[config.mk]
export PLATFORM = asap7
export DESIGN_NAME = instr_fetch_unit_flat
export DESIGN_NICKNAME = d
export VERILOG_FILES = /design/src/rtl/instr_fetch_unit_if.sv /design/src/rtl/instr_fetch_unit.sv /design/src/flat_wrapper.sv
export SDC_FILE = /design/constraint.sdc
export NUM_CORES = 1
export LEC_CHECK = 0
export BUFFER_PORTS_ARGS = -buffer_cell BUFx4_ASAP7_75t_R
export CAP_MARGIN = 15
export CORE_AREA = 1 1 21.7 21.9
export CORNER = TC
export DETAILED_ROUTE_END_ITERATION = 10
export DIE_AREA = 0 0 22.7 22.9
export HOLD_SLACK_MARGIN = 3.0
export PLACE_DENSITY = 0.59
export SYNTH_ARGS = -nofsm -noshare
export SYNTH_HDL_FRONTEND = slang
export SYNTH_SLANG_ARGS = --single-unit
[constraint.sdc]
# times in ps, capacitances in fF
create_clock -name clk -period 399 [get_ports clk]
set_input_delay 99.75 -clock clk [delete_from_list [all_inputs] [get_ports clk]]
set_output_delay 99.75 -clock clk [all_outputs]
set_load 1 [all_outputs]
[src/rtl/instr_fetch_unit_if.sv]
// instr_fetch_unit_if: instruction memory bus plus the fetch/decode pipeline signals.
interface instr_fetch_unit_if;
    logic [31:0] imem_addr;
    logic        imem_read;
    logic [31:0] imem_readdata;
    logic        imem_busywait;
    logic        branch_taken;
    logic [31:0] branch_target;
    logic        stall;
    logic [31:0] instruction;
    logic [31:0] pc_out;
    logic        if_valid;
    modport master (
        output imem_addr, imem_read, instruction, pc_out, if_valid,
        input  imem_readdata, imem_busywait, branch_taken, branch_target, stall
    );
    modport slave (
        input  imem_addr, imem_read, instruction, pc_out, if_valid,
        output imem_readdata, imem_busywait, branch_taken, branch_target, stall
    );
endinterface

[src/rtl/instr_fetch_unit.sv]
// instr_fetch_unit: PC sequencing and IF/ID register with busy-wait, stall buffering and redirect.
module instr_fetch_unit #(
    parameter logic [31:0] RESET_VECTOR = 32'h0000_0000,
    parameter logic [31:0] NOP_WORD     = 32'h0000_0013
) (
    input logic clk,
    input logic rst_n,
    instr_fetch_unit_if.master bus
);
    typedef enum logic [1:0] {FETCH, HOLD, DISCARD} state_t;
    state_t      state;
    logic [31:0] pc, old_addr, hold_word, hold_pc, instruction, pc_out;
    logic        if_valid, busy;
    assign busy            = bus.imem_busywait;
    assign bus.imem_read   = rst_n && state != HOLD;
    assign bus.imem_addr   = state == DISCARD ? old_addr : pc;
    assign bus.instruction = instruction;
    assign bus.pc_out      = pc_out;
    assign bus.if_valid    = if_valid;
    always_ff @(posedge clk or negedge rst_n) begin
        if (!rst_n) begin
            state       <= FETCH;
            pc          <= RESET_VECTOR;
            old_addr    <= RESET_VECTOR;
            hold_word   <= NOP_WORD;
            hold_pc     <= RESET_VECTOR;
            instruction <= NOP_WORD;
            pc_out      <= RESET_VECTOR;
            if_valid    <= 1'b0;
        end else if (bus.branch_taken) begin
            pc          <= {bus.branch_target[31:2], 2'b00};
            instruction <= NOP_WORD;
            if_valid    <= 1'b0;
            hold_word   <= NOP_WORD;
            // An outstanding busy read must finish on its own address before the target is issued
            if (state == FETCH && busy) begin
                state    <= DISCARD;
                old_addr <= pc;
            end else if (!(state == DISCARD && busy)) begin
                state <= FETCH;
            end
        end else begin
            case (state)
                FETCH: begin
                    if (bus.stall) begin
                        if (!busy) begin
                            hold_word <= bus.imem_readdata;
                            hold_pc   <= pc;
                            pc        <= pc + 32'd4;
                            state     <= HOLD;
                        end
                    end else if (!busy) begin
                        instruction <= bus.imem_readdata;
                        pc_out      <= pc;
                        if_valid    <= 1'b1;
                        pc          <= pc + 32'd4;
                    end else begin
                        instruction <= NOP_WORD;
                        if_valid    <= 1'b0;
                    end
                end
                HOLD: begin
                    if (!bus.stall) begin
                        instruction <= hold_word;
                        pc_out      <= hold_pc;
                        if_valid    <= 1'b1;
                        state       <= FETCH;
                    end
                end
                DISCARD: state <= busy ? DISCARD : FETCH;
                default: state <= FETCH;
            endcase
        end
    end
endmodule

[src/flat_wrapper.sv]
// flat-port wrapper written by rule: the top's interface ports become plain ports
module instr_fetch_unit_flat 
#(
    parameter logic [31:0] RESET_VECTOR = 32'h0000_0000,
    parameter logic [31:0] NOP_WORD     = 32'h0000_0013
)
  (clk, rst_n, bus_imem_addr, bus_imem_read, bus_instruction, bus_pc_out, bus_if_valid, bus_imem_readdata, bus_imem_busywait, bus_branch_taken, bus_branch_target, bus_stall);
  instr_fetch_unit_if bus_i ();
  input logic clk;
  input logic rst_n;
  output wire logic [$bits(bus_i.imem_addr)-1:0] bus_imem_addr;
  output wire logic [$bits(bus_i.imem_read)-1:0] bus_imem_read;
  output wire logic [$bits(bus_i.instruction)-1:0] bus_instruction;
  output wire logic [$bits(bus_i.pc_out)-1:0] bus_pc_out;
  output wire logic [$bits(bus_i.if_valid)-1:0] bus_if_valid;
  input wire logic [$bits(bus_i.imem_readdata)-1:0] bus_imem_readdata;
  input wire logic [$bits(bus_i.imem_busywait)-1:0] bus_imem_busywait;
  input wire logic [$bits(bus_i.branch_taken)-1:0] bus_branch_taken;
  input wire logic [$bits(bus_i.branch_target)-1:0] bus_branch_target;
  input wire logic [$bits(bus_i.stall)-1:0] bus_stall;
  assign bus_imem_addr = bus_i.imem_addr;
  assign bus_imem_read = bus_i.imem_read;
  assign bus_instruction = bus_i.instruction;
  assign bus_pc_out = bus_i.pc_out;
  assign bus_if_valid = bus_i.if_valid;
  assign bus_i.imem_readdata = bus_imem_readdata;
  assign bus_i.imem_busywait = bus_imem_busywait;
  assign bus_i.branch_taken = bus_branch_taken;
  assign bus_i.branch_target = bus_branch_target;
  assign bus_i.stall = bus_stall;
  instr_fetch_unit #(.RESET_VECTOR(RESET_VECTOR), .NOP_WORD(NOP_WORD)) u_core (.clk(clk), .rst_n(rst_n), .bus(bus_i));
endmodule
**After elaboration in Yosys (flattened, before gate mapping)**

Index checks and enable logic that the tools add are counted.

- Add/subtract/negate cells: 1
- Equal/unequal tests: 12
- Muxes and demuxes: 30
- Bitwise logic cells: 2
- Reduce and logical (&&, ||, !) cells: 15

Operators with widths:

| kind | number |
|---|---|
| two-way mux 32 bit | 15 |
| case mux 32 bit (2 select lines) | 2 |
| adder 32 x 3 -> 32 bit (second input constant) | 1 |
| two-way mux 2 bit | 7 |
| != test 3 bit (second input constant) | 4 |
| AND reduction 4 bit | 2 |
| != test 2 bit (second input constant) | 3 |
| case mux 2 bit (3 select lines) | 1 |
| AND reduction 3 bit | 2 |
| nonzero test 2 bit | 3 |
| AND reduction 5 bit | 1 |
| two-way mux 1 bit | 4 |
| != test 2 x 1 -> 1 bit (second input constant) | 2 |
| AND reduction 2 bit | 2 |
| logical AND 1 bit | 3 |
| != test 3 x 2 -> 1 bit (second input constant) | 1 |
| nonzero test 3 bit | 1 |
| equality test 2 x 1 -> 1 bit (second input constant) | 1 |
| equality test 2 bit (second input constant) | 1 |
| logical NOT 2 bit | 1 |
| inverter 1 bit | 2 |
| case mux 1 bit (2 select lines) | 1 |

- Register bits: 195
- Input bits: 69
- Output and inout port bits: 98
- Word-level logic and storage cells: 68

**Longest topological paths before layout**

- Depth in word-level cells: 5
- Depth in mapped cells: 7
- Gate-level depth less buffers: 4

**Least setup slack after synthesis**

OpenSTA, ideal clock, no wires.

- Path kind: register to output
- From: register u_core.state[0]
- To: output port bus_imem_read
- Arrival: 220.7 ps
- Required time: 299.2 ps
- Setup slack: 78.6 ps
- Stages on the path, launching flop included: 6
- Path buffers: 2
- Cells stage by stage: DFFASRHQNx1 BUFx2 INVx1 NAND2x1 BUFx2 AND2x2

- Longest elaborated chain between the ends: 2

RTL lines:

| what | RTL line | text |
|---|---|---|
| start, declared | instr_fetch_unit.sv:11 | `state_t state;` |
| start signal, assigned | instr_fetch_unit.sv:70 | `DISCARD: state <= busy ? DISCARD : FETCH;` |
| != test 2 x 1 -> 1 bit | instr_fetch_unit.sv:15 | `assign bus.imem_read = rst_n && state != HOLD;` |
| logical AND 1 bit | instr_fetch_unit.sv:15 |  |
| end, declared | flat_wrapper.sv:12 | `output wire logic [$bits(bus_i.imem_read)-1:0] bus_imem_read;` |

Every way passes these cells.

**Worst setup path in the final report**

- From: register u_core.state[1]
- To: output port bus_imem_addr[28]

- Longest elaborated chain between the ends: 2

RTL lines:

| what | RTL line | text |
|---|---|---|
| equality test 2 bit | instr_fetch_unit.sv:16 | `assign bus.imem_addr = state == DISCARD ? old_addr : pc;` |
| two-way mux 32 bit | instr_fetch_unit.sv:16 |  |
| end, declared | flat_wrapper.sv:11 | `output wire logic [$bits(bus_i.imem_addr)-1:0] bus_imem_addr;` |

Every way passes these cells.

==> reports/qor.csv <==
metric,value,unit
Clock Pin Slew Worst Setup and Hold Paths,18,ps
core area,428.9,sq um
pre-CTS WS,38.14,ps
Port Buf Inserts,160,
Adder-Cell Fraction of Synth Area,0,%
Final WS setup,1.451,ps
final worst path period need,397.5,ps
Final Net Count,1402,
main flop type after synthesis,DFFASRHQNx1,
Max Freq,2.515,GHz
synthesis-stage register bit count,187,
clock network power share,28.8,%
post-synthesis cell area,148.4,sq um
Logic pwr share,30.1,%
post-synth top area cell,DFFASRHQNx1,
root buffer cell,BUFx4,
Antenna diodes,0,
top-area cell type share of the netlist area,47.77,%
# setup viols final,0,
Worst Path Arrival,298,ps
Mapped Cells,1019,
CTS tree,done,
post-synthesis simple-gate area fraction,18.15,%
Inst Count DP,1455,
Crit. End Element,output pin,
Initial Util,34.60,%
Setup Skew,5.612,ps
RSZ-0062 raised after global routing,true,
status,"finished, final reports clean",
critical path class,flip-flop to output pin,
synth cell count leaders,"DFFASRHQNx1 (187), AOI21x1 (117), INVx1 (108)",
max_cap viols,0,
Area Overhead vs Synth,22.02,%
Pwr Density,8534,nW/um^2
final hold vios,0,
combinational family with the most area after synthesis,compound AO/OA/AOI/OAI gates,
Compound-Gate Fraction of Synth Area,24.60,%
Required @ worst endpoint,299,ps
Internal Power,1.028,mW
Sinks on Clock Net,187,
period utilisation layout,99.64,%
final wirelength,3805,microns
Max VDD drop,2.912,mV
Die Wd,22.70,microns
"critical path fanouts, max",8,
HPWL after DPL,2490,microns
Mean Syn Cell Area,0.1456,sq um
GP Congestion,0.5470,
gr usage total,8.697,%
worst hold path class,input pin to asynchronous set/reset pin,
largest net degree at the start of global routing,99,
"antenna viol nets, final",0,
vias in the first global route,9772,
Layout Cells excl Fill,1500,
H-tree Lvls,4,
wire length per cell,2.537,microns
IO Pins,167,
final count of pins violating max slew,0,
Async SR Flop Fraction,100.0,%
worst slew pin tran,259.6,ps
slew margin rel.,18.89,%
share of the yosys chip area belonging to registers,47.77,%
unique cell type count in the Yosys netlist,34,
final global-route overflow total,0,
vias per std cell,7.294,
Finished Core Util,42.22,%
via count,10940,
most numerous cell in the Yosys netlist,DFFASRHQNx1,
share of cells above drive strength 1,27.41,%
synth top area cells,"DFFASRHQNx1 (48%), AOI21x1 (9.2%), AO22x1 (5.9%), AND3x1 (5.5%), BUFx2 (4.9%)",
total chip power,1.545,mW
switching power share of the total,33.46,%
Remaining DRCs,0,
sw power,0.5169,mW
Starting DRT DRC Count,224,
Ys Warns,1,
site row count,77,
first-pass GRT wire length,5629,microns
Filler Cell Count,2133,
clock tree buffer depth,2,
XOR/XNOR Fraction of Synth Area,0.6485,%
Setup crit start kind,flip-flop,
Hold WS,14.70,ps
Seq pwr share,41.1,%
chip height,22.90,microns
die area,519.8,sq um
Leak Pwr,126.3,nW
drt pass-1 iters,4,
CTS buffer count,17,
worst-skew pair later-pin latency,91,ps
-- power groups by stage --
stage               sequential (mW)  combinational [mW]  clock (mW)
finish                        0.635               0.465       0.445
global route                  0.641               0.491       0.468
CTS                           0.635               0.456       0.450
detailed placement            0.647               0.448           0
global placement              0.645               0.447           0
floorplan                     0.624               0.314           0
-- layout make-up --
class                           count  area, sq um  area share [%]
Inverter                          108        4.768           2.633
Clock buffer                       20        3.980           2.198
Tap cell                          154        4.491           2.480
Multi-Input combinational cell    613        64.52           35.63
Clock inverter                     12        1.050          0.5798
Sequential cell                   187        70.89           39.15
Timing Repair Buffer              215        23.02           12.71
Tie cell                          191        8.354           4.614
-- stage by stage --
| stage | TNS [ps] | instance area (sq um) |
|---|---|---|
| final | 0 | 181.1 |
| after global routing | -228.4 | 181.1 |
| after floorplan | 0 | 156.7 |
| after CTS | -0.5771 | 179.6 |
| after global placement | 0 | 173.5 |
| after detailed placement | 0 | 173.5 |
-- metal layers --
metal	vias to the layer above	wire length, microns	track usage (%)
M3	695	1760	15.87
M4	81	419	3.344
M1	3916	-	-
M5	0	76	2.135
M6	0	0	0
M2	6249	1549	21.71
M7	-	0	0
-- critical path, stage by stage (launching register included) --
cell and delay (ps):
DFFASRHQNx1 74, INVx3 27, BUFx12f 27, AND2x4 23
NAND2x1 11, OA21x2 26, BUFx6f 16
-- repair_timing --
item	in CTS	in global routing
endpoints found under the setup margin	31	31
resized for setup	18	39
hold endpoints to repair	1	0
hold buffers	1	0
cloned	1	5
setup buffers	5	2
-- placed cells by master (no fill, tap or decap), types with 4 or more instances in the layout --
master,Yosys,routed
AND2x2,72,71
AND3x1,93,93
AND4x1,5,5
AO21x1,74,74
AO22x1,67,67
AO31x2,5,5
AOI21x1,117,117
AOI22x1,4,4
BUFx10,0,20
BUFx3,6,37
BUFx4,0,133
BUFx4f,1,27
BUFx6f,3,12
DFFASRHQNx1,187,187
INVx1,108,106
INVx3,0,6
NAND2x1,14,13
NOR2x1,36,36
NOR3x1,4,4
OA211x2,9,9
OA21x2,13,13
OAI21x1,16,16
OR2x2,8,8
OR3x1,20,20
OR4x1,29,29
OR5x1,9,9
TIEHIx1,1,187
TIELOx1,1,4
XOR2x2,6,6
-- kinds of logic after synthesis --
logic type                after synthesis
xor gates and xnor gates                6
DFF                                   187
and+or+nand+nor                       294
buffers and inverters                 217
AOI/OAI and AO/OA                     313
other                                   2
-- final timing paths --
path	start	endpoint	slack, ps	depth (start not counted)
worst min-delay path	rst_n	u_core.bus.instruction[28]	15	2
min in group clk	bus_branch_target[2]	u_core.pc[2]	35	2
worst max register to register	u_core.state[0]	u_core.hold_word[9]	39	6
max in group asynchronous	rst_n	u_core.hold_word[4]	250	3
worst min register to register	u_core.old_addr[26]	u_core.old_addr[26]	57	1
worst max-delay path	u_core.state[1]	bus_imem_addr[28]	1	6
-- registers in the layout, summed over array words and instances (netlist names) --
name,flops
u_core.bus.if_valid,1
u_core.bus.instruction,32
u_core.bus.pc_out,30
u_core.hold_pc,30
u_core.hold_word,32
u_core.old_addr,30
u_core.pc,30
u_core.state,2
No activity file was read; power rests on OpenSTA's default activity.
